This design was run with a modified .lib file in place of the original IHP SG13G2 PDK's. Gate delays, capacitances and power were changed (see the excerpt below), so these are not the results of the original IHP SG13G2. The PDK's .lef, .gds and wire RC files are unchanged.

## src/rtl/lpc_pkg.sv

```systemverilog
// Shared constants, header layout and state encoding for the LPC frame encoder.
package lpc_pkg;

  localparam int HDR_W         = 8;
  localparam int HDR_MODE_BIT  = 7;
  localparam int HDR_SHORT_BIT = 6;
  localparam int HDR_CNT_LSB   = 0;
  localparam int HDR_CNT_W     = 6;

  localparam logic MODE_ORD1 = 1'b0;
  localparam logic MODE_ORD2 = 1'b1;

  typedef enum logic [0:0] {
    FILL = 1'b0,
    HOLD = 1'b1
  } state_e;

  function automatic logic [HDR_W-1:0] make_hdr(input logic                 mode,
                                                input logic                 short_f,
                                                input logic [HDR_CNT_W-1:0] cnt);
    logic [HDR_W-1:0] h;
    h = '0;
    h[HDR_MODE_BIT]                = mode;
    h[HDR_SHORT_BIT]               = short_f;
    h[HDR_CNT_LSB +: HDR_CNT_W]    = cnt;
    return h;
  endfunction

endpackage

```

## src/rtl/lpc_residual.sv

```systemverilog
// Combinational order-1 / order-2 fixed-predictor residual.
module lpc_residual
  import lpc_pkg::*;
#(
  parameter  int SAMPLE_W = 16,
  localparam int RES_W    = SAMPLE_W + 2
) (
  input  logic signed [SAMPLE_W-1:0] x_i,
  input  logic signed [SAMPLE_W-1:0] x1_i,
  input  logic signed [SAMPLE_W-1:0] x2_i,
  input  logic                       mode_i,
  output logic signed [RES_W-1:0]    e_o
);

  logic signed [RES_W-1:0] xe, x1e, x2e;

  // Two guard bits make x - 2*x1 + x2 exact over the full input range.
  assign xe  = {{2{x_i[SAMPLE_W-1]}},  x_i};
  assign x1e = {{2{x1_i[SAMPLE_W-1]}}, x1_i};
  assign x2e = {{2{x2_i[SAMPLE_W-1]}}, x2_i};

  always_comb begin
    if (mode_i == MODE_ORD2) begin
      e_o = xe - x1e - x1e + x2e;
    end else begin
      e_o = xe - x1e;
    end
  end

endmodule

```

## src/rtl/lpc_frame_encoder.sv

```systemverilog
// Packs per-sample LPC residuals into fixed-width frames with a header and
// a one-frame park slot for downstream backpressure.
module lpc_frame_encoder
  import lpc_pkg::*;
#(
  parameter  int SAMPLE_W  = 16,
  parameter  int FRAME_LEN = 4,
  localparam int RES_W     = SAMPLE_W + 2,
  localparam int OUT_W     = HDR_W + FRAME_LEN * RES_W
) (
  input  logic                       ACLK,
  input  logic                       ARESET_N,
  input  logic signed [SAMPLE_W-1:0] IN_SOURCE,
  input  logic                       IN_VALID,
  input  logic                       T_LAST,
  input  logic                       MODE,
  output logic                       READY,
  output logic                       OUT_VALID,
  output logic                       OUT_LAST,
  output logic [OUT_W-1:0]           OUT_CODED,
  input  logic                       T_READY,
  output logic [15:0]                FRAME_CNT
);

  localparam int                   BUF_W = FRAME_LEN * RES_W;
  localparam logic [HDR_CNT_W-1:0] LenC  = HDR_CNT_W'(FRAME_LEN);

  state_e                      state_q, state_d;
  logic                        rdy_en_q;
  logic [HDR_CNT_W-1:0]        cnt_q, cnt_d;
  logic                        mode_q, mode_d;
  logic signed [SAMPLE_W-1:0]  h1_q, h1_d, h2_q, h2_d;
  logic [BUF_W-1:0]            buf_q, buf_d;
  logic                        park_last_q, park_last_d;
  logic                        out_valid_q, out_valid_d;
  logic                        out_last_q, out_last_d;
  logic [OUT_W-1:0]            out_coded_q, out_coded_d;
  logic [15:0]                 frame_cnt_q, frame_cnt_d;

  logic                        ready;
  logic                        accept;
  logic                        out_free;
  logic                        close;
  logic                        mode_eff;
  logic [HDR_CNT_W-1:0]        cnt_inc;
  logic signed [RES_W-1:0]     res;
  logic [BUF_W-1:0]            buf_ins;

  // rdy_en_q keeps READY low until the first clock edge after reset release.
  assign ready    = rdy_en_q && (state_q == FILL);
  assign accept   = IN_VALID && ready;
  assign out_free = !out_valid_q || T_READY;
  assign mode_eff = (cnt_q == '0) ? MODE : mode_q;
  assign cnt_inc  = cnt_q + HDR_CNT_W'(1);
  assign close    = accept && (T_LAST || (cnt_inc == LenC));

  lpc_residual #(
    .SAMPLE_W (SAMPLE_W)
  ) u_residual (
    .x_i    (IN_SOURCE),
    .x1_i   (h1_q),
    .x2_i   (h2_q),
    .mode_i (mode_eff),
    .e_o    (res)
  );

  always_comb begin
    buf_ins = buf_q;
    for (int k = 0; k < FRAME_LEN; k++) begin
      if (cnt_q == HDR_CNT_W'(k)) begin
        buf_ins[k*RES_W +: RES_W] = res;
      end
    end
  end

  always_comb begin
    state_d     = state_q;
    cnt_d       = cnt_q;
    mode_d      = mode_q;
    h1_d        = h1_q;
    h2_d        = h2_q;
    buf_d       = buf_q;
    park_last_d = park_last_q;
    out_valid_d = out_valid_q && !T_READY;
    out_last_d  = out_last_q;
    out_coded_d = out_coded_q;
    frame_cnt_d = frame_cnt_q;

    if (out_valid_q && T_READY) begin
      frame_cnt_d = frame_cnt_q + 16'd1;
    end

    case (state_q)
      FILL: begin
        if (accept) begin
          mode_d = mode_eff;
          h2_d   = h1_q;
          h1_d   = IN_SOURCE;
          cnt_d  = cnt_inc;
          buf_d  = buf_ins;
          if (close) begin
            h1_d = '0;
            h2_d = '0;
            if (out_free) begin
              out_valid_d = 1'b1;
              out_last_d  = T_LAST;
              out_coded_d = {make_hdr(mode_eff, cnt_inc != LenC, cnt_inc), buf_ins};
              cnt_d       = '0;
              buf_d       = '0;
            end else begin
              // Completed frame stays in buf_q/cnt_q/mode_q until the output frees.
              park_last_d = T_LAST;
              state_d     = HOLD;
            end
          end
        end
      end
      HOLD: begin
        if (out_free) begin
          out_valid_d = 1'b1;
          out_last_d  = park_last_q;
          out_coded_d = {make_hdr(mode_q, cnt_q != LenC, cnt_q), buf_q};
          cnt_d       = '0;
          buf_d       = '0;
          park_last_d = 1'b0;
          state_d     = FILL;
        end
      end
      default: state_d = FILL;
    endcase
  end

  always_ff @(posedge ACLK or negedge ARESET_N) begin
    if (!ARESET_N) begin
      state_q     <= FILL;
      rdy_en_q    <= 1'b0;
      cnt_q       <= '0;
      mode_q      <= 1'b0;
      h1_q        <= '0;
      h2_q        <= '0;
      buf_q       <= '0;
      park_last_q <= 1'b0;
      out_valid_q <= 1'b0;
      out_last_q  <= 1'b0;
      out_coded_q <= '0;
      frame_cnt_q <= '0;
    end else begin
      state_q     <= state_d;
      rdy_en_q    <= 1'b1;
      cnt_q       <= cnt_d;
      mode_q      <= mode_d;
      h1_q        <= h1_d;
      h2_q        <= h2_d;
      buf_q       <= buf_d;
      park_last_q <= park_last_d;
      out_valid_q <= out_valid_d;
      out_last_q  <= out_last_d;
      out_coded_q <= out_coded_d;
      frame_cnt_q <= frame_cnt_d;
    end
  end

  assign READY     = ready;
  assign OUT_VALID = out_valid_q;
  assign OUT_LAST  = out_last_q;
  assign OUT_CODED = out_coded_q;
  assign FRAME_CNT = frame_cnt_q;

endmodule
```

## config.mk

```make
export PLATFORM = ihp-sg13g2
export DESIGN_NAME = lpc_frame_encoder
export DESIGN_NICKNAME = d
export VERILOG_FILES = /design/src/rtl/lpc_pkg.sv /design/src/rtl/lpc_residual.sv /design/src/rtl/lpc_frame_encoder.sv
export SDC_FILE = /design/constraint.sdc
export NUM_CORES = 1
export LEC_CHECK = 0
export ABC_AREA = 1
export BUFFER_PORTS_ARGS = -buffer_cell sg13g2_buf_2
export CORE_MARGIN = 30
export CORE_UTILIZATION = 50
export DETAILED_ROUTE_END_ITERATION = 10
export HOLD_SLACK_MARGIN = 0.12
export LIB_FILES = /design/modified/sg13g2_stdcell_typ_1p20V_25C.lib
export PLACE_DENSITY_LB_ADDON = 0.1
export SLEW_MARGIN = 20
export SYNTH_ARGS = -nofsm -noshare
export SYNTH_HDL_FRONTEND = slang
export SYNTH_SLANG_ARGS = --single-unit
```

## constraint.sdc

```tcl
create_clock -name ACLK -period 2.8 [get_ports ACLK]
set_input_delay 0.42 -clock ACLK [delete_from_list [all_inputs] [get_ports ACLK]]
set_output_delay 0.42 -clock ACLK [all_outputs]
set_load 0.03 [all_outputs]
```

## ihp-sg13g2_excerpts/config.mk

```make
# From ihp-sg13g2/config.mk (excerpt)
# The design's config.mk overrides what is set with ?=.
export DONT_USE_CELLS += \
sg13g2_lgcp_1 \
sg13g2_sighold \
sg13g2_slgcp_1 \
sg13g2_dfrbp_2
export MIN_ROUTING_LAYER    ?= Metal2
export MAX_ROUTING_LAYER    ?= Metal5
```

## ihp-sg13g2_excerpts/tech.lef

```lef
# From ihp-sg13g2/lef/sg13g2_tech.lef (excerpt)
LAYER Metal2
  TYPE ROUTING ;
  DIRECTION VERTICAL ;
  PITCH 0.48 ;
  WIDTH 0.20 ;
END Metal2
LAYER Metal3
  TYPE ROUTING ;
  DIRECTION HORIZONTAL ;
  PITCH 0.42 ;
  WIDTH 0.20 ;
END Metal3
LAYER Metal4
  TYPE ROUTING ;
  DIRECTION VERTICAL ;
  PITCH 0.48 ;
  WIDTH 0.20 ;
END Metal4
LAYER Metal5
  TYPE ROUTING ;
  DIRECTION HORIZONTAL ;
  PITCH 0.42 ;
  WIDTH 0.20 ;
END Metal5
# From ihp-sg13g2/lef/sg13g2_stdcell.lef (excerpt)
SITE CoreSite
  CLASS CORE ;
  SIZE 0.48 BY 3.78 ;
END CoreSite
```

## ihp-sg13g2_excerpts/setRC.tcl

```tcl
# From ihp-sg13g2/setRC.tcl (excerpt)
# Resistance in kohm and capacitance in pF, per um of wire. Final timing uses extracted values instead.
set_layer_rc -layer Metal2 -resistance 2.53519E-03 -capacitance 1.69121E-04
set_layer_rc -layer Metal3 -resistance 1.54329E-03 -capacitance 1.82832E-04
set_layer_rc -layer Metal4 -resistance 6.31424E-04 -capacitance 1.66454E-04
set_layer_rc -layer Metal5 -resistance 6.84051E-04 -capacitance 8.57431E-05
set_wire_rc -signal -resistance 2.07259E-03 -capacitance 1.73072E-04
set_wire_rc -clock -resistance 2.48603E-03 -capacitance 1.44812E-04
```

## ihp-sg13g2_excerpts/modified/cells.lib

```liberty
/* modified .lib (not the original values) */
/* Excerpt of the modified library that the flow read. It holds, for a selection of cell families,
   the type with the most total area after synthesis of the first run. Some cells of the worst setup
   path after synthesis of the first run are included. Delay tables are given for some arcs of that
   path, cut to the rows and columns near its slews and loads. The other tables are samples, cut to
   their first index points. Everything else is left out. */
/* /design/modified/sg13g2_stdcell_typ_1p20V_25C.lib (modified) */
library (sg13g2_stdcell_typ_1p20V_25C) {
  delay_model : table_lookup;
  capacitive_load_unit (1,pf);
  leakage_power_unit : "1pW";
  time_unit : "1ns";
  voltage_unit : "1V";
  nom_voltage : 1.2;
  power_lut_template (POWER_7x7ds1) {
    variable_1 : input_transition_time;
    variable_2 : total_output_net_capacitance;
  }
  lu_table_template (TIMING_DELAY_7x7ds1) {
    variable_1 : input_net_transition;
    variable_2 : total_output_net_capacitance;
  }
  power_lut_template (passive_POWER_7x1ds1) {
    variable_1 : input_transition_time;
  }
  cell (sg13g2_a21oi_1) {
    area : 9.072;
    cell_leakage_power : 84.713;
    pin (Y) {
      direction : "output";
      function : "!((A1*A2)+B1)";
      timing () {
        related_pin : "A1";
        timing_sense : negative_unate;
        timing_type : combinational;
        cell_rise (TIMING_DELAY_7x7ds1) {
          index_1 ("0.0186, 0.0966");
          index_2 ("0.001, 0.0234");
          values ( \
            "0.0591069, 0.225166", \
            "0.0915362, 0.266064" \
          );
        }
      }
    }
    pin (A1) {
      direction : "input";
      capacitance : 0.00313448;
    }
    pin (A2) {
      direction : "input";
      capacitance : 0.00317147;
    }
    pin (B1) {
      direction : "input";
      capacitance : 0.00299342;
    }
  }
  cell (sg13g2_and2_1) {
    area : 9.072;
    cell_leakage_power : 79.8138;
    pin (X) {
      direction : "output";
      function : "(A*B)";
      timing () {
        related_pin : "A";
        timing_sense : positive_unate;
        timing_type : combinational;
        cell_rise (TIMING_DELAY_7x7ds1) {
          index_1 ("0.0186, 0.0966");
          index_2 ("0.001, 0.0234, 0.039");
          values ( \
            "0.0629826, 0.128328, 0.169846", \
            "0.0935628, 0.159833, 0.201278" \
          );
        }
      }
    }
    pin (A) {
      direction : "input";
      capacitance : 0.00277139;
    }
    pin (B) {
      direction : "input";
      capacitance : 0.00276437;
    }
  }
  cell (sg13g2_buf_1) {
    area : 7.2576;
    cell_leakage_power : 84.9441;
    pin (X) {
      direction : "output";
      function : "A";
      timing () {
        related_pin : "A";
        timing_sense : positive_unate;
        timing_type : combinational;
        cell_rise (TIMING_DELAY_7x7ds1) {
          index_1 ("0.0186, 0.0966, 0.174");
          index_2 ("0.001, 0.0234");
          values ( \
            "0.0402577, 0.0934052", \
            "0.0672092, 0.120875", \
            "0.0840683, 0.138331" \
          );
        }
      }
    }
    pin (A) {
      direction : "input";
      capacitance : 0.00287451;
    }
  }
  cell (sg13g2_dfrbpq_1) {
    area : 48.9888;
    cell_leakage_power : 413.518;
    pin (Q) {
      direction : "output";
      function : "IQ";
      timing () {
        related_pin : "CLK";
        timing_sense : non_unate;
        timing_type : rising_edge;
        cell_rise (TIMING_DELAY_7x7ds1) {
          index_1 ("0.0186, 0.0966, 0.174");
          index_2 ("0.001, 0.0234");
          values ( \
            "0.151623, 0.214909", \
            "0.188067, 0.251911", \
            "0.212965, 0.276693" \
          );
        }
      }
    }
    pin (CLK) {
      direction : "input";
      capacitance : 0.00279738;
      internal_power () {
        rise_power (passive_POWER_7x1ds1) {
          index_1 ("0.0186, 0.0966, 0.174");
          values ( \
            "0.00751182, 0.00724914, 0.00726709" \
          );
        }
      }
    }
    pin (D) {
      direction : "input";
      capacitance : 0.00143382;
    }
    pin (RESET_B) {
      direction : "input";
      capacitance : 0.00513753;
    }
    ff (IQ,IQN) {
      clear : "RESET_B'";
      clocked_on : "CLK";
      next_state : "D";
    }
  }
  cell (sg13g2_inv_1) {
    area : 5.4432;
    cell_leakage_power : 59.223;
    pin (Y) {
      direction : "output";
      function : "!(A)";
      timing () {
        related_pin : "A";
        timing_sense : negative_unate;
        timing_type : combinational;
        cell_rise (TIMING_DELAY_7x7ds1) {
          index_1 ("0.0186, 0.0966");
          index_2 ("0.001, 0.0234");
          values ( \
            "0.0283793, 0.117158", \
            "0.0549701, 0.175783" \
          );
        }
      }
    }
    pin (A) {
      direction : "input";
      capacitance : 0.00435852;
    }
  }
  cell (sg13g2_mux2_1) {
    area : 18.144;
    cell_leakage_power : 165.047;
    pin (X) {
      direction : "output";
      function : "(!S*A0)+(S*A1)";
      timing () {
        related_pin : "A0";
        timing_sense : positive_unate;
        timing_type : combinational;
        cell_rise (TIMING_DELAY_7x7ds1) {
          index_1 ("0.0186, 0.0966, 0.174");
          index_2 ("0.001, 0.0234, 0.039");
          values ( \
            "0.0940926, 0.1782, 0.231068", \
            "0.136389, 0.220893, 0.273875", \
            "0.165171, 0.250739, 0.303891" \
          );
        }
      }
    }
    pin (A0) {
      direction : "input";
      capacitance : 0.00425424;
    }
    pin (A1) {
      direction : "input";
      capacitance : 0.00441345;
    }
    pin (S) {
      direction : "input";
      capacitance : 0.00772697;
    }
  }
  cell (sg13g2_nand2_1) {
    area : 7.2576;
    cell_leakage_power : 75.5584;
    pin (Y) {
      direction : "output";
      function : "!(A*B)";
      internal_power () {
        related_pin : "B";
        rise_power (POWER_7x7ds1) {
          index_1 ("0.0186, 0.0966, 0.174");
          index_2 ("0.001, 0.0234");
          values ( \
            "0.00161125, 0.00173311", \
            "0.00148524, 0.00162067", \
            "0.00158133, 0.00156973" \
          );
        }
      }
    }
    pin (A) {
      direction : "input";
      capacitance : 0.00300137;
    }
    pin (B) {
      direction : "input";
      capacitance : 0.00309724;
    }
  }
  cell (sg13g2_nand2_2) {
    area : 10.8864;
    pin (Y) {
      direction : "output";
      function : "!(A*B)";
      timing () {
        related_pin : "A";
        timing_sense : negative_unate;
        timing_type : combinational;
        cell_rise (TIMING_DELAY_7x7ds1) {
          index_1 ("0.0186, 0.0966, 0.174");
          index_2 ("0.001, 0.0468");
          values ( \
            "0.0151292, 0.0641529", \
            "0.0288392, 0.0957205", \
            "0.0354636, 0.120593" \
          );
        }
        cell_fall (TIMING_DELAY_7x7ds1) {
          index_1 ("0.0186, 0.0966");
          index_2 ("0.001, 0.0468");
          values ( \
            "0.0205417, 0.0950804", \
            "0.0360115, 0.125715" \
          );
        }
      }
      timing () {
        related_pin : "B";
        timing_sense : negative_unate;
        timing_type : combinational;
        cell_fall (TIMING_DELAY_7x7ds1) {
          index_1 ("0.0186, 0.0966");
          index_2 ("0.001, 0.0468, 0.078");
          values ( \
            "0.0248195, 0.0985569, 0.147761", \
            "0.0424431, 0.125913, 0.175647" \
          );
        }
      }
    }
    pin (A) {
      direction : "input";
      capacitance : 0.00581528;
    }
    pin (B) {
      direction : "input";
      capacitance : 0.00594166;
    }
  }
  cell (sg13g2_nand3_1) {
    area : 9.072;
    pin (Y) {
      direction : "output";
      function : "!(A*B*C)";
      timing () {
        related_pin : "A";
        timing_sense : negative_unate;
        timing_type : combinational;
        cell_fall (TIMING_DELAY_7x7ds1) {
          index_1 ("0.0186, 0.0966");
          index_2 ("0.001, 0.0234, 0.039");
          values ( \
            "0.0325079, 0.13338, 0.202246", \
            "0.0513712, 0.16064, 0.229899" \
          );
        }
      }
    }
    pin (A) {
      direction : "input";
      capacitance : 0.00299496;
    }
    pin (B) {
      direction : "input";
      capacitance : 0.00312987;
    }
    pin (C) {
      direction : "input";
      capacitance : 0.00309834;
    }
  }
  cell (sg13g2_nor2_1) {
    area : 7.2576;
    cell_leakage_power : 58.8757;
    pin (Y) {
      direction : "output";
      function : "!(A+B)";
      timing () {
        related_pin : "A";
        timing_sense : negative_unate;
        timing_type : combinational;
        cell_rise (TIMING_DELAY_7x7ds1) {
          index_1 ("0.0186, 0.0966, 0.174");
          index_2 ("0.001, 0.0234, 0.039");
          values ( \
            "0.0356557, 0.146979, 0.223292", \
            "0.055769, 0.173434, 0.250003", \
            "0.0666978, 0.196517, 0.274062" \
          );
        }
      }
    }
    pin (A) {
      direction : "input";
      capacitance : 0.00392248;
    }
    pin (B) {
      direction : "input";
      capacitance : 0.00376559;
    }
  }
  cell (sg13g2_o21ai_1) {
    area : 9.072;
    cell_leakage_power : 73.4512;
    pin (Y) {
      direction : "output";
      function : "!((A1+A2)*B1)";
      timing () {
        related_pin : "A1";
        timing_sense : negative_unate;
        timing_type : combinational;
        cell_rise (TIMING_DELAY_7x7ds1) {
          index_1 ("0.0186, 0.0966, 0.174");
          index_2 ("0.001, 0.0234, 0.039");
          values ( \
            "0.0802098, 0.268352, 0.397181", \
            "0.114418, 0.307238, 0.436406", \
            "0.136661, 0.340518, 0.470159" \
          );
        }
      }
      internal_power () {
        related_pin : "B1";
        rise_power (POWER_7x7ds1) {
          index_1 ("0.0186, 0.0966");
          index_2 ("0.001, 0.0234, 0.039");
          values ( \
            "0.00193328, 0.00251954, 0.00251084", \
            "0.0017582, 0.0022501, 0.00229459" \
          );
        }
      }
    }
    pin (A1) {
      direction : "input";
      capacitance : 0.0043493;
    }
    pin (A2) {
      direction : "input";
      capacitance : 0.00430937;
    }
    pin (B1) {
      direction : "input";
      capacitance : 0.00414042;
    }
  }
  cell (sg13g2_or2_2) {
    area : 10.8864;
    cell_leakage_power : 186.612;
    pin (X) {
      direction : "output";
      function : "(A+B)";
      timing () {
        related_pin : "A";
        timing_sense : positive_unate;
        timing_type : combinational;
        cell_rise (TIMING_DELAY_7x7ds1) {
          index_1 ("0.0186, 0.0966");
          index_2 ("0.001, 0.0468");
          values ( \
            "0.0545935, 0.113313", \
            "0.08866, 0.14801" \
          );
        }
      }
    }
    pin (A) {
      direction : "input";
      capacitance : 0.00245609;
    }
    pin (B) {
      direction : "input";
      capacitance : 0.00228363;
    }
  }
  cell (sg13g2_tiehi) {
    area : 7.2576;
    cell_leakage_power : 42.3883;
    pin (L_HI) {
      direction : "output";
      function : "1";
    }
  }
  cell (sg13g2_xnor2_1) {
    area : 14.5152;
    cell_leakage_power : 196.715;
    pin (Y) {
      direction : "output";
      function : "!(A^B)";
      timing () {
        related_pin : "A";
        timing_sense : non_unate;
        timing_type : combinational;
        cell_rise (TIMING_DELAY_7x7ds1) {
          index_1 ("0.0186, 0.0966");
          index_2 ("0.001, 0.0234");
          values ( \
            "0.0576599, 0.1976", \
            "0.0868541, 0.231698" \
          );
        }
      }
    }
    pin (A) {
      direction : "input";
      capacitance : 0.00770185;
    }
    pin (B) {
      direction : "input";
      capacitance : 0.00697098;
    }
  }
}
```

# results with the modified .lib
# Word level (Yosys, flattened, before mapping)
# Cells that the tools add are included.
[word_totals] ff_bits=212
[classes] n_addsub=5 bitwise_logic=1 reduce_logical=14 n_mux=41 eq_ne=11
[ops] cell="$mux W80" n=4
[ops] cell="$mux W72" n=4
[ops] cell="$pmux W80 S2" n=1
[ops] cell="$pmux W72 S2" n=1
[ops] cell="$mux W18" n=5
[ops] cell="$mux W16" n=2
[ops] cell="$mux W6" n=4
[ops] cell="$add A18 B16 Y18" n=1
[ops] cell="$sub A17 B16 Y18" n=1
[ops] cell="$sub A16 B16 Y17" n=1
[ops] cell="$add A16 B1 Y16 const B" n=1
[ops] cell="$mux W1" n=15
[ops] cell="$eq A6 B2 Y1 const B" n=2
[ops] cell="$ne A6 B3 Y1 const B" n=2
[ops] cell="$pmux W6 S2" n=1
[ops] cell="$ne A2 B2 Y1 const B" n=4
[ops] cell="$pmux W1 S2" n=4
[ops] cell="$reduce_and A4 Y1" n=2
[ops] cell="$add A6 B1 Y6 const B" n=1
[ops] cell="$eq A6 B1 Y1 const B" n=1
[ops] cell="$eq A6 B3 Y1 const B" n=1
[ops] cell="$logic_not A6 Y1" n=1
[ops] cell="$logic_and A1 B1 Y1" n=5
[ops] cell="$reduce_and A2 Y1" n=2
[ops] cell="4 further kinds" n=6

# Depth between registers and ports, before layout
# Gate-level depths: netlist of the first run.
[depth] word_depth=9 mapped_depth=36 mapped_depth_nobuf=36

# Modules after synthesis
# A second synthesis of the first run with hierarchy kept.
[unflattened] hier_cells=1720 hier_area_um2=23189.8
[by_module_without_submodules] module="lpc_frame_encoder" cells_each=1268 area_per_inst_um2=19319.7 n_inst=1
[by_module_without_submodules] module="lpc_residual" cells_each=452 area_per_inst_um2=3870.1 n_inst=1

# Worst setup path after synthesis of the first run
# Ideal clock, no wire load.
[synth_path] path_kind="in2reg" start="input port IN_SOURCE[1]" end="register out_coded_q[70] (netlist: OUT_CODED[70])" setup_time_ps=111 t_arrival_ps=2046 path_slack_ps=642 path_buffers=0 path_stages=34 path_cell_list="nand2b_1 > nand3_1 > nand2_2 > nand2_2 > nand2_2 > nand2_2 > nand2_2 > nand3_1 > nand2_2 > nand3_1 > nand2_2 > nand3_1 > nand2_2 > nand3_1 > nand2_1 > nand2_2 > nand2_2 > nand2_2 > nand2_1 > nor2b_2 > inv_2 > nand2_1 > nand2_1 > inv_1 > nand2_2 > nand2_2 > nand2_2 > nand2_1 > nand3_1 > nand3_1 > nand2_2 > nand2_2 > nand2_2 > inv_2"
[synth_between] elab_chain_cells=9
[synth_lines] element="start: declaration" line_no="lpc_frame_encoder.sv:13" text="input logic signed [SAMPLE_W-1:0] IN_SOURCE,"
[synth_lines] element="$sub A16 B16 Y17 *" line_no="lpc_residual.sv:24, lpc_residual.sv:26"
[synth_lines] element="$sub A17 B16 Y18" line_no="lpc_residual.sv:24" text="e_o = xe - x1e - x1e + x2e;"
[synth_lines] element="$add A18 B16 Y18" line_no="lpc_residual.sv:24"
[synth_lines] element="$mux W18 *" line_no="lpc_residual.sv:23" text="if (mode_i == MODE_ORD2) begin"
[synth_lines] element="$mux W18 *" line_no="lpc_frame_encoder.sv:70" text="if (cnt_q == HDR_CNT_W'(k)) begin"
[synth_lines] element="$mux W80 *" line_no="lpc_frame_encoder.sv:104" text="if (out_free) begin"
[synth_lines] element="$mux W80 *" line_no="lpc_frame_encoder.sv:101" text="if (close) begin"
[synth_lines] element="$mux W80 *" line_no="lpc_frame_encoder.sv:95" text="if (accept) begin"
[synth_lines] element="$pmux W80 S2 *" line_no="lpc_frame_encoder.sv:93" text="case (state_q)"
[synth_lines] element="end signal: assignment" line_no="lpc_frame_encoder.sv:158" text="out_coded_q <= out_coded_d;"
[synth_lines] element="end: declaration" line_no="lpc_frame_encoder.sv:37" text="logic [OUT_W-1:0] out_coded_q, out_coded_d;"
# Every way passes the cells marked *; elsewhere a longest branch is shown, timed or not. The select of a mux whose other input is x is not followed.
# A chain may end at the register's enable or synchronous reset.

# Worst setup path after layout of the first run
[layout_path] start="register cnt_q[4]" end="register out_coded_q[5] (netlist: OUT_CODED[5])"
[layout_between] elab_chain_cells=8 word_cells_on_any_way=14 cone_classes="add/sub (1); eq/ne (2); mux (7); reduce/logical (4)"
[layout_lines] element="start: declaration" line_no="lpc_frame_encoder.sv:30" text="logic [HDR_CNT_W-1:0] cnt_q, cnt_d;"
[layout_lines] element="start signal: assignment" line_no="lpc_frame_encoder.sv:150" text="cnt_q <= cnt_d;"
[layout_lines] element="parallel branches: the longest is 8 deep, another holds $add A6 B1 Y6"
# Parallel ways; which one is timed is not known. The select of a mux whose other input is x is not followed.

# The excerpt's cells in the synthesized netlist of the first run
[synth_cell_usage] lib_cell="dfrbpq_1" n=212 total_area_um2=10385.6
[synth_cell_usage] lib_cell="nand2_1" n=396 total_area_um2=2874.0
[synth_cell_usage] lib_cell="o21ai_1" n=192 total_area_um2=1741.8
[synth_cell_usage] lib_cell="nand3_1" n=165 total_area_um2=1496.9
[synth_cell_usage] lib_cell="inv_1" n=173 total_area_um2=941.7
[synth_cell_usage] lib_cell="nor2_1" n=82 total_area_um2=595.1
[synth_cell_usage] lib_cell="nand2_2" n=53 total_area_um2=577.0
[synth_cell_usage] lib_cell="a21oi_1" n=62 total_area_um2=562.5
[synth_cell_usage] lib_cell="xnor2_1" n=31 total_area_um2=450.0
[synth_cell_usage] lib_cell="buf_1" n=55 total_area_um2=399.2
[synth_cell_usage] lib_cell="mux2_1" n=4 total_area_um2=72.6
[synth_cell_usage] lib_cell="and2_1" n=3 total_area_um2=27.2
[synth_cell_usage] lib_cell="or2_2" n=1 total_area_um2=10.9
[synth_cell_usage] lib_cell="tiehi" n=1 total_area_um2=7.3
[synth_cell_usage] lib_cell="types not in the excerpt (23)" n=225 total_area_um2=2400.4
[synth_cell_usage] lib_cell="total" n=1655 total_area_um2=22542.0

# Slew, load and delay along the worst setup path after synthesis of the first run
# Ideal clock, no wire load.
[synth_launch] path_kind="in2reg" port_arrival_ns=0.4200
[synth_arcs] lib_cell="nand2b_1" arc="A_N->Y" edge_in_out="rise->rise" input_transition_ns=0.0000 load_pF=0.0064 arc_delay_ns=0.0444 t_out_ns=0.4644
[synth_arcs] lib_cell="nand3_1" arc="C->Y" edge_in_out="rise->fall" input_transition_ns=0.0408 load_pF=0.0146 arc_delay_ns=0.1093 t_out_ns=0.5738
[synth_arcs] lib_cell="nand2_2" arc="A->Y" edge_in_out="fall->rise" input_transition_ns=0.1058 load_pF=0.0092 arc_delay_ns=0.0420 t_out_ns=0.6157
[synth_arcs] lib_cell="nand2_2" arc="A->Y" edge_in_out="rise->fall" input_transition_ns=0.0334 load_pF=0.0174 arc_delay_ns=0.0511 t_out_ns=0.6668
[synth_arcs] lib_cell="nand2_2" arc="A->Y" edge_in_out="fall->rise" input_transition_ns=0.0479 load_pF=0.0090 arc_delay_ns=0.0300 t_out_ns=0.6968
[synth_arcs] lib_cell="nand2_2" arc="A->Y" edge_in_out="rise->fall" input_transition_ns=0.0283 load_pF=0.0117 arc_delay_ns=0.0403 t_out_ns=0.7370
[synth_arcs] lib_cell="nand2_2" arc="A->Y" edge_in_out="fall->rise" input_transition_ns=0.0414 load_pF=0.0061 arc_delay_ns=0.0252 t_out_ns=0.7622
[synth_arcs] lib_cell="nand3_1" arc="A->Y" edge_in_out="rise->fall" input_transition_ns=0.0216 load_pF=0.0147 arc_delay_ns=0.0951 t_out_ns=0.8573
[synth_arcs] lib_cell="nand2_2" arc="A->Y" edge_in_out="fall->rise" input_transition_ns=0.1069 load_pF=0.0061 arc_delay_ns=0.0374 t_out_ns=0.8947
[synth_arcs] lib_cell="nand3_1" arc="A->Y" edge_in_out="rise->fall" input_transition_ns=0.0293 load_pF=0.0147 arc_delay_ns=0.0975 t_out_ns=0.9922
[synth_arcs] lib_cell="nand2_2" arc="A->Y" edge_in_out="fall->rise" input_transition_ns=0.1066 load_pF=0.0061 arc_delay_ns=0.0374 t_out_ns=1.0295
[synth_arcs] lib_cell="nand3_1" arc="A->Y" edge_in_out="rise->fall" input_transition_ns=0.0293 load_pF=0.0117 arc_delay_ns=0.0839 t_out_ns=1.1134
[synth_arcs] lib_cell="[10 not listed]"
[synth_arcs] lib_cell="nand2_1" arc="B->Y" edge_in_out="rise->fall" input_transition_ns=0.0307 load_pF=0.0073 arc_delay_ns=0.0486 t_out_ns=1.6118
[synth_arcs] lib_cell="inv_1" arc="A->Y" edge_in_out="fall->rise" input_transition_ns=0.0403 load_pF=0.0062 arc_delay_ns=0.0584 t_out_ns=1.6702
[synth_arcs] lib_cell="nand2_2" arc="B->Y" edge_in_out="rise->fall" input_transition_ns=0.0514 load_pF=0.0087 arc_delay_ns=0.0454 t_out_ns=1.7156
[synth_arcs] lib_cell="nand2_2" arc="A->Y" edge_in_out="fall->rise" input_transition_ns=0.0304 load_pF=0.0089 arc_delay_ns=0.0262 t_out_ns=1.7418
[synth_arcs] lib_cell="nand2_2" arc="A->Y" edge_in_out="rise->fall" input_transition_ns=0.0244 load_pF=0.0030 arc_delay_ns=0.0249 t_out_ns=1.7667
[synth_arcs] lib_cell="nand2_1" arc="A->Y" edge_in_out="fall->rise" input_transition_ns=0.0182 load_pF=0.0030 arc_delay_ns=0.0210 t_out_ns=1.7877
[synth_arcs] lib_cell="nand3_1" arc="A->Y" edge_in_out="rise->fall" input_transition_ns=0.0206 load_pF=0.0118 arc_delay_ns=0.0819 t_out_ns=1.8696
[synth_arcs] lib_cell="nand3_1" arc="A->Y" edge_in_out="fall->rise" input_transition_ns=0.0889 load_pF=0.0089 arc_delay_ns=0.0560 t_out_ns=1.9257
[synth_arcs] lib_cell="nand2_2" arc="A->Y" edge_in_out="rise->fall" input_transition_ns=0.0465 load_pF=0.0057 arc_delay_ns=0.0343 t_out_ns=1.9600
[synth_arcs] lib_cell="nand2_2" arc="A->Y" edge_in_out="fall->rise" input_transition_ns=0.0311 load_pF=0.0059 arc_delay_ns=0.0229 t_out_ns=1.9829
[synth_arcs] lib_cell="nand2_2" arc="A->Y" edge_in_out="rise->fall" input_transition_ns=0.0283 load_pF=0.0085 arc_delay_ns=0.0349 t_out_ns=2.0178
[synth_arcs] lib_cell="inv_2" arc="A->Y" edge_in_out="fall->rise" input_transition_ns=0.0290 load_pF=0.0014 arc_delay_ns=0.0285 t_out_ns=2.0463
[synth_capture] t_arrival_ns=2.0463 required_time_ns=2.6886 path_slack_ns=0.6423

# results with the modified .lib
==> metrics.txt, run 1 <==
Final Hold Fails 0; Initial DRC Count roughly 570; pwr/cell area between 400 and 500 nW/µm²; Die Height around 270 µm; post-synth top area share 0.461; flop-to-flop setup slack slightly above 0.4 ns; RSZ-0062 raised after global routing no; CP max FO 7; Arr. time, crit path ~2.5 ns; Non-Filler Instances 1882; CP top delay family buffers and inverters; syn_nets 1677; Metal4 routed WL ~1300 µm; switching share of power 0.403; DR WL/cell ~25 µm; CP most frequent cell inv_1; critical path buffer and inverter count 7; DIE WIDTH around 270 µm; NetSw around 4.2 mW; WL Metal3 between 20000 and 25000 µm; Setup TNS 0 ns; CP peak stage delay ~0.33 ns; Worst setup EP type flip-flop; P&R area growth vs syn 12.7%; detailed-route via count around 11000; # IOs about 120; Slew Viols, Final 0; worst ir drop on vdd roughly 12000 µV; status finished clean; CP startpoint kind flip-flop; leading register cell type out of synthesis dfrbpq_1; warnings from Yosys 1; # Taps 0; drt first pass iters 4; Synth Instances 1655; die area 74200 µm²; Post-Place Cells ~1800; Num CTS Buffers 32; Cell Chain, Critical Path nor4_1, inv_1, nor3_2, inv_1, a21oi_1, inv_1, nor2_1, nand2b_1, nand2_1, inv_1, buf_1, buf_1, o21ai_1, inv_1; max-fanout violation count 0; vias in the first global route 11100; final setup violation count 0; grt ovf 0; initial cell density of the core 0.503; number of vias per cell approximately 6; CTS tree built; cts repair resizes 0; largest net degree at the start of global routing 9; Setup Buffers After CTS 0; Worst Path Class, Setup reg -> reg; worst-margin pin slew 0.435 ns; Max-slew headroom 0.827; share of cells above drive strength 1 0.131; area of the core 44800 µm²; Peak Freq around 420 MHz; Metal2 wire length between 20000 and 25000 µm; Clock Power Share 0.196; most frequent cells after synthesis nand2_1, dfrbpq_1, o21ai_1; HPWL Detailed about 37000 µm; post-synthesis cell type count 37; Syn Std Cell Area 22500 µm²; FF-to-FF path depth 14; Synth area leader dfrbpq_1; Final Total Pwr 10.5 mW; min-delay worst type reg -> reg; Final Skew 0.0118 ns; Seq/Total Area, Yosys 0.461; most common cell in the netlist nand2_1; CTS Hold Bufs 0; CTS Root Cell buf_8; layout net count roughly 1900; H-tree depth 2; slowest stage cell, crit path inv_1; combinational share of power 0.386; DRC errors left 0; CP required 2.94 ns; row cnt 56; #FFs+latches synth roughly 210; Port Buf Inserts 120; Clock Sinks 212; Reg clk slew, reported paths roughly 0.020 ns; Int Pwr between 6 and 7 mW; fin util 0.567; wire length of the first global-routing pass roughly 72000 µm; syn_area_per_cell 13.6 µm²; Antenna Violating Nets Remaining 0; drt total wl about 47000 µm; # diodes 0; Worst path depth 14; max cap viols 0; Longest Clk Path Bufs 3; Filler cells between 2000 and 3000; total track usage 0.0815; Tmin final 2.39 ns; Seq pwr share 0.417; Hold Crit Depth 2; Clk Latency, worst-skew pair 0.26 ns; ranking of synthesized cells by area dfrbpq_1, nand2_1, o21ai_1, nand3_1, nand2b_1; antenna violations before repair 0; crit share post-route 0.855; LEAKAGE just under 1000 nW; gpl congestion 0.503
power groups by stage:
stage	Clock [mW]	Sequential [mW]	Combinational (mW)
2_1_floorplan	0	4.81	2.38
3_3_place_gp	0	4.36	4.02
3_5_place_dp	0	4.38	4.08
4_1_cts	2.07	4.37	4.10
5_1_grt	2.17	4.46	4.51
6_report	2.06	4.37	4.04
cell type report:
type	count	area, µm²	share of cell area
multi-input cells	1179	10300	0.407
tie cells	1	7.26	0.000286
inverters	184	1030	0.0403
flip-flops and latches	212	10400	0.409
clock buffers	34	1410	0.0555
repair buffers	272	2240	0.0882
path summary, 6_finish.rpt:
kind / from / end
max: cnt_q[4] / OUT_CODED[5]
min in group asynchronous: ARESET_N / OUT_CODED[38]
min reg2reg: buf_q[53] / buf_q[53]
max in group asynchronous: ARESET_N / OUT_CODED[69]
min: buf_q[53] / buf_q[53]
max reg2reg: cnt_q[4] / OUT_CODED[5]
sequential cells by signal (all words and copies together), names as in the netlist:
| register | cells |
|---|---|
| buf_q | 72 |
| FRAME_CNT | 16 |
| h1_q | 16 |
| cnt_q | 6 |
| OUT_LAST | 1 |
| OUT_VALID | 1 |
| park_last_q | 1 |
| mode_q | 1 |
| rdy_en_q | 1 |
| h2_q | 16 |
| OUT_CODED | 80 |
| state_q | 1 |
cell usage in the layout (no fill, tap or decap), types with 10 or more instances in the layout:
cell type / n
nor2_1: 82
nand2b_1: 115
buf_1: 141
nand2_2: 53
nand3b_1: 11
dfrbpq_1: 212
buf_16: 28
xor2_1: 10
nor2b_1: 17
nand2_1: 396
inv_2: 10
nand3_1: 165
o21ai_1: 192
a21oi_1: 62
buf_2: 129
inv_1: 173
xnor2_1: 31
stage by stage:
stage	worst slack [ns]	area, µm²	hold slack [ns]
final	0.405	25400	0.275
after global routing	0.131	25400	0.292
after global placement	0.296	24000	0.267
after floorplan	0.642	22500	0.257
after CTS	0.434	25400	0.277
after detailed placement	0.247	24000	0.271
worst reg2reg max path: stages (launching register included):
cell      delay, ns
dfrbpq_1       0.20
nor4_1         0.16
inv_1          0.18
nor3_2         0.19
inv_1          0.13
a21oi_1        0.16
inv_1          0.11
nor2_1         0.12
nand2b_1       0.08
nand2_1        0.06
inv_1          0.33
buf_1          0.19
buf_1          0.18
o21ai_1        0.13
inv_1          0.05
routing by layer:
layer / share of wire / vias up / track usage
Metal1: - / 5879 / -
Metal2: 0.52 / 5030 / 0.200
Metal3: 0.46 / 182 / 0.132
Metal4: 0.028 / 0 / 0.000292
Metal5: 0 / - / 0
cells by family (layout without fill, tap and decap cells):
group | Yosys count | in the layout | synth area share
AOI/OAI and AO/OA | 264 | 264 | 0.108
xor gates and xnor gates | 41 | 41 | 0.0264
buffers and inverters | 263 | 490 | 0.0800
and+or+nand+nor | 870 | 870 | 0.322
other | 1 | 1 | 0.000322
DFF | 212 | 212 | 0.461
muxes | 4 | 4 | 0.00322
Note: power is estimated with default switching activity, not from simulation.
==> run 2, diff against run 1 <==
--- a/config.mk
+++ b/config.mk
@@ -12,7 +12,7 @@
 export DETAILED_ROUTE_END_ITERATION = 10
 export HOLD_SLACK_MARGIN = 0.12
 export LIB_FILES = /design/modified/sg13g2_stdcell_typ_1p20V_25C.lib
-export PLACE_DENSITY_LB_ADDON = 0.1
+export PLACE_DENSITY = 0.73
 export SLEW_MARGIN = 20
 export SYNTH_ARGS = -nofsm -noshare
 export SYNTH_HDL_FRONTEND = slang
# results with the modified .lib
==> run 2 against run 1 <==
Worst setup slack got worse by 0.011 ns. Largest cell class unchanged. First-iteration DRC count increased by 33%. Critical path depth increased by 2.
==> metrics.txt, run 2 (synthesis results as in run 1) <==
vias in the first global route approximately 11000; RSZ-0062 raised after global routing no; Final Skew between 0.008 and 0.009 ns; total track usage 0.0828; P&R area growth vs syn 12.3%; fin util 0.565; # Taps 0; # diodes 0; Worst setup EP type flip-flop; Antenna Violating Nets Remaining 0; CP startpoint kind flip-flop; number of vias per cell about 6.1; CTS Root Cell buf_8; max-fanout violation count 0; Longest Clk Path Bufs 3; max cap viols 0; cts repair resizes 0; die area between 70000 and 80000 µm²; pwr/cell area a little over 400 nW/µm²; most common cell after layout, fill and taps aside nand2_1; Clock Sinks 212; Setup TNS 0 ns; CTS Hold Bufs 0; HPWL Detailed around 37000 µm; DRC errors left 0; Arr. time, crit path between 2 and 3 ns; DR WL/cell between 20 and 30 µm; initial cell density of the core 0.503; Slew Viols, Final 0; row cnt 56; DIE WIDTH between 200 and 300 µm; share of cells above drive strength 1 0.129; Initial DRC Count 758; crit share post-route 0.859; wire length of the first global-routing pass 74300 µm; detailed-route via count ~11000; area of the core 44800 µm²; Setup Buffers After CTS 0; CTS tree built; LEAKAGE between 1000 and 1500 nW; antenna violations before repair 0; Die Height between 200 and 300 µm; drt first pass iters 5; Port Buf Inserts 120; worst-margin pin slew roughly 0.52 ns; status finished clean; grt ovf 0; Peak Freq 416 MHz; Final Hold Fails 0; # IOs 121; Worst Path Class, Setup reg -> reg; CP max FO 8; Num CTS Buffers 32; drt total wl approximately 47000 µm; Reg clk slew, reported paths approximately 0.020 ns; gpl congestion around 0.51; largest net degree at the start of global routing 9; CP required 2.94 ns; layout net count 1896; Tmin final around 2.4 ns; Max-slew headroom 0.791; worst ir drop on vdd roughly 11000 µV; H-tree depth 2; final setup violation count 0; Worst Hold Slack between 0.2 and 0.3 ns; min-delay worst type reg -> reg; Clk Latency, worst-skew pair about 0.26 ns; commonest non-fill, non-tap cells in the layout nand2_1, dfrbpq_1, o21ai_1, inv_1, nand3_1; max reg flops 80
==> run 2: changes by cell type in the layout (fill, tap and decap cells not counted), sizes merged <==
cell / delta
buf: -8
==> run 2: final timing paths <==
check,startpoint,endpoint,slack (ns),depth (start not counted)
setup / recovery,cnt_q[4],OUT_CODED[23],0.39,16
hold / removal,buf_q[16],buf_q[16],0.28,2
setup reg to reg,cnt_q[4],OUT_CODED[23],0.39,16
hold reg to reg,buf_q[16],buf_q[16],0.28,2
max in group asynchronous,ARESET_N,h1_q[0],1.69,5
min in group asynchronous,ARESET_N,buf_q[51],0.37,1
==> run 2: worst max-delay path, cell delays in order, from the launching register on <==
cell and delay (ns):
dfrbpq_1 0.20, nor4_1 0.18, inv_1 0.17, nor3_2 0.19, inv_1 0.14, a21oi_1 0.16, inv_1 0.10, nor2_1 0.12
nand2b_1 0.07, nand2_1 0.09, inv_1 0.12, buf_2 0.13, buf_1 0.17, buf_1 0.19, nand3b_1 0.11, o21ai_1 0.08
inv_1 0.06
==> run 2: routing by layer <==
layer	wire [µm]	part of all wire	global-route usage	vias up
Metal1	-	-	-	5864
Metal2	24700	0.52	0.208	5166
Metal3	20700	0.44	0.130	320
Metal4	1700	0.036	0.00111	4
Metal5	15	0.00032	0	-
==> run 2: cell type report <==
class,count,area [µm²]
timing repair buffer,264,2140
clock buffer,34,1410
tie,1,7.26
inverter,184,1030
fill,2542,19500
multi-input combinational,1179,10300
sequential,212,10400
==> run 2: through the flow <==
stage | cells | setup WS (ns) | area, µm² | power [mW]
2_1_floorplan | 1655 | 0.642 | 22500 | 7.19
3_3_place_gp | 1840 | 0.313 | 23900 | 8.35
3_5_place_dp | 1840 | 0.250 | 23900 | 8.47
4_1_cts | 1874 | 0.422 | 25300 | 10.6
5_1_grt | 1874 | 0.167 | 25300 | 11.2
6_report | 1874 | 0.395 | 25300 | 10.5
==> run 2: report_power, final <==
part / internal [mW] / switching (mW)
logic: 1.29 / 2.75
clock network: 1.09 / 0.962
registers: 3.85 / 0.550
==> run 3, diff against run 2 <==
--- a/config.mk
+++ b/config.mk
@@ -5,7 +5,6 @@
 export SDC_FILE = /design/constraint.sdc
 export NUM_CORES = 1
 export LEC_CHECK = 0
-export ABC_AREA = 1
 export BUFFER_PORTS_ARGS = -buffer_cell sg13g2_buf_2
 export CORE_MARGIN = 30
 export CORE_UTILIZATION = 50
# results with the modified .lib
==> run 3 against run 2 <==
The flow now finishes with violations (setup timing). Clock skew up 0.0019 ns. Synthesized area up 1.3%. Hold slack worse by 0.0063 ns. Routed wire length up 8.2%. Total power down 13%. Critical endpoint is now OUT_CODED[17].
==> metrics.txt, run 3 <==
most common cell after layout, fill and taps aside buf_1; CTS Root Cell buf_8; Initial DRC Count between 700 and 800; initial cell density of the core 0.506; Synth area leader dfrbpq_1; P&R area growth vs syn 23.4%; # IOs approximately 120; vias in the first global route about 12000; layout net count approximately 2000; Worst Path Class, Setup reg -> reg; max cap viols 0; DR WL/cell 25.5 µm; RSZ-0062 raised after global routing yes; Reg clk slew, reported paths roughly 0.020 ns; violated checks setup timing; syn_area_per_cell roughly 15 µm²; Slew Viols, Final 0; Final Hold Fails 0; Die Height 274 µm; warnings from Yosys 1; pre-CTS setup slack -1.04 ns; final setup violation count 84; share of cells above drive strength 1 0.160; worst ir drop on vdd between 10000 and 15000 µV; CP peak stage delay approximately 0.26 ns; max-fanout violation count 0; CP max FO 8; Tmin final ~3.6 ns; worst-margin pin slew between 0.4 and 0.5 ns; total track usage 0.0863; LEAKAGE ~920 nW; Worst setup EP type flip-flop; leading register cell type out of synthesis dfrbpq_1; Setup WS post-layout -0.815 ns; DIE WIDTH roughly 270 µm; drt first pass iters 4; Max-slew headroom 0.811; Synth Instances roughly 1500; largest net degree at the start of global routing 9; row cnt 56; gpl congestion around 0.52; #FFs+latches synth roughly 210; antenna violations before repair 0; post-synthesis cell type count 38; ranking of synthesized cells by area dfrbpq_1, o21ai_1, nand2_1, xnor2_1, a21oi_1; status finished with violations; commonest non-fill, non-tap cells in the layout buf_1, dfrbpq_1, buf_2, o21ai_1, nand2_1; # Taps 0; max reg flops 80; slowest stage cell, crit path a221oi_1; # diodes 0; Final Skew 0.00998 ns; detailed-route via count around 12000; Post-Place Cells 1910; post-synth top area share 0.455; CP required about 2.9 ns; crit share post-route 1.29; Port Buf Inserts 120; Final Total Pwr between 9 and 10 mW; pwr/cell area around 330 nW/µm²; Longest Clk Path Bufs 3; most frequent cells after synthesis dfrbpq_1, o21ai_1, nand2_1; Non-Filler Instances between 2000 and 2500; min-delay worst type reg -> reg; syn_nets about 1600; area of the multi-input gates approximately 11000 µm²; Arr. time, crit path 3.75 ns; number of vias per cell ~6; H-tree depth 2; HPWL Detailed 39800 µm; Clock Sinks ~210; wire length of the first global-routing pass ~80000 µm; CP most frequent cell buf_1; Storage cell area between 10000 and 15000 µm²; most common cell in the netlist dfrbpq_1; area of the core around 45000 µm²; DRC errors left 0; die area between 70000 and 80000 µm²; Worst Hold Slack approximately 0.27 ns; Num CTS Buffers 32; Peak Freq 277 MHz; CTS tree built; Antenna Violating Nets Remaining 0; CTS Hold Bufs 0; Syn Std Cell Area around 23000 µm²; grt ovf 0; Seq/Total Area, Yosys 0.455; drt total wl approximately 51000 µm; CP startpoint kind flip-flop; Clk Latency, worst-skew pair 0.26 ns; Filler cells 2323; fin util 0.624
## run 3: cell types whose count changed after synthesis, sizes merged, moves of 25 or more
| cell | previous run | this run |
|---|---|---|
| nand2b | 122 | 27 |
| and3 | 1 | 30 |
| mux2 | 4 | 31 |
| nand2 | 449 | 178 |
| a21oi | 63 | 118 |
| and2 | 3 | 28 |
| nor2 | 85 | 121 |
| buf | 77 | 121 |
| nor3 | 6 | 33 |
| a22oi | 2 | 75 |
| inv | 184 | 107 |
| nand3 | 165 | 32 |
| xnor2 | 31 | 76 |
## run 3: through the flow
step | cell area (µm²) | TNS [ns]
4_1_cts | 28000 | -40.52
3_3_place_gp | 25900 | -61.33
6_report | 28200 | -47.32
5_1_grt | 28200 | -69.58
2_1_floorplan | 22900 | -60.68
3_5_place_dp | 25900 | -67.96
## run 3: timing repair
action / 4_1_cts / 5_1_grt
gates resized for setup: 40 / 53
setup buffers: 65 / 27
endpoints found under the setup margin: 88 / 100
pin swaps: 62 / 66
## run 3: final timing paths
path	start	endpoint	slack [ns]	cells after the start
max	h1_q[0]	OUT_CODED[17]	-0.82	26
min	OUT_CODED[55]	OUT_CODED[55]	0.27	2
max reg2reg	h1_q[0]	OUT_CODED[17]	-0.82	26
min reg2reg	OUT_CODED[55]	OUT_CODED[55]	0.27	2
max in group asynchronous	ARESET_N	h2_q[1]	1.61	5
min in group asynchronous	ARESET_N	state_q	0.52	2
## run 3: worst max-delay path: cells and delay by family, from the launching register on
family | cells | cell delay (ns)
compound gates | 13 | 1.88
buf+inv | 8 | 0.72
simple gates | 4 | 0.51
mux | 1 | 0.19
flops | 1 | 0.18
## run 3: final cells by class
type	instances	area share
flip-flops and latches	212	0.369
clock buffers	34	0.0501
repair buffers	559	0.162
inverters	107	0.0207
tie cells	1	0.000258
multi-input cells	1090	0.399
## run 3: cell families after synthesis
logic type / after synthesis / share of synthesized area
flops: 212 / 0.455
simple gates: 540 / 0.206
buf+inv: 228 / 0.0684
compound gates: 420 / 0.182
xor+xnor: 99 / 0.0629
other cells: 1 / 0.000318
mux: 31 / 0.0248
## run 3: report_power, final
group	internal (mW)	switching, mW	total (mW)
registers	3.35	0.267	3.62
logic	1.17	2.33	3.50
clock network	1.09	0.950	2.04
total	5.61	3.55	9.16
## run 3: metal layers
metal	GRT usage	routed length [µm]	vias up
Metal4	0.00113	1440	4
Metal3	0.142	23300	288
Metal1	-	-	6331
Metal5	0	15	-
Metal2	0.209	26300	5714
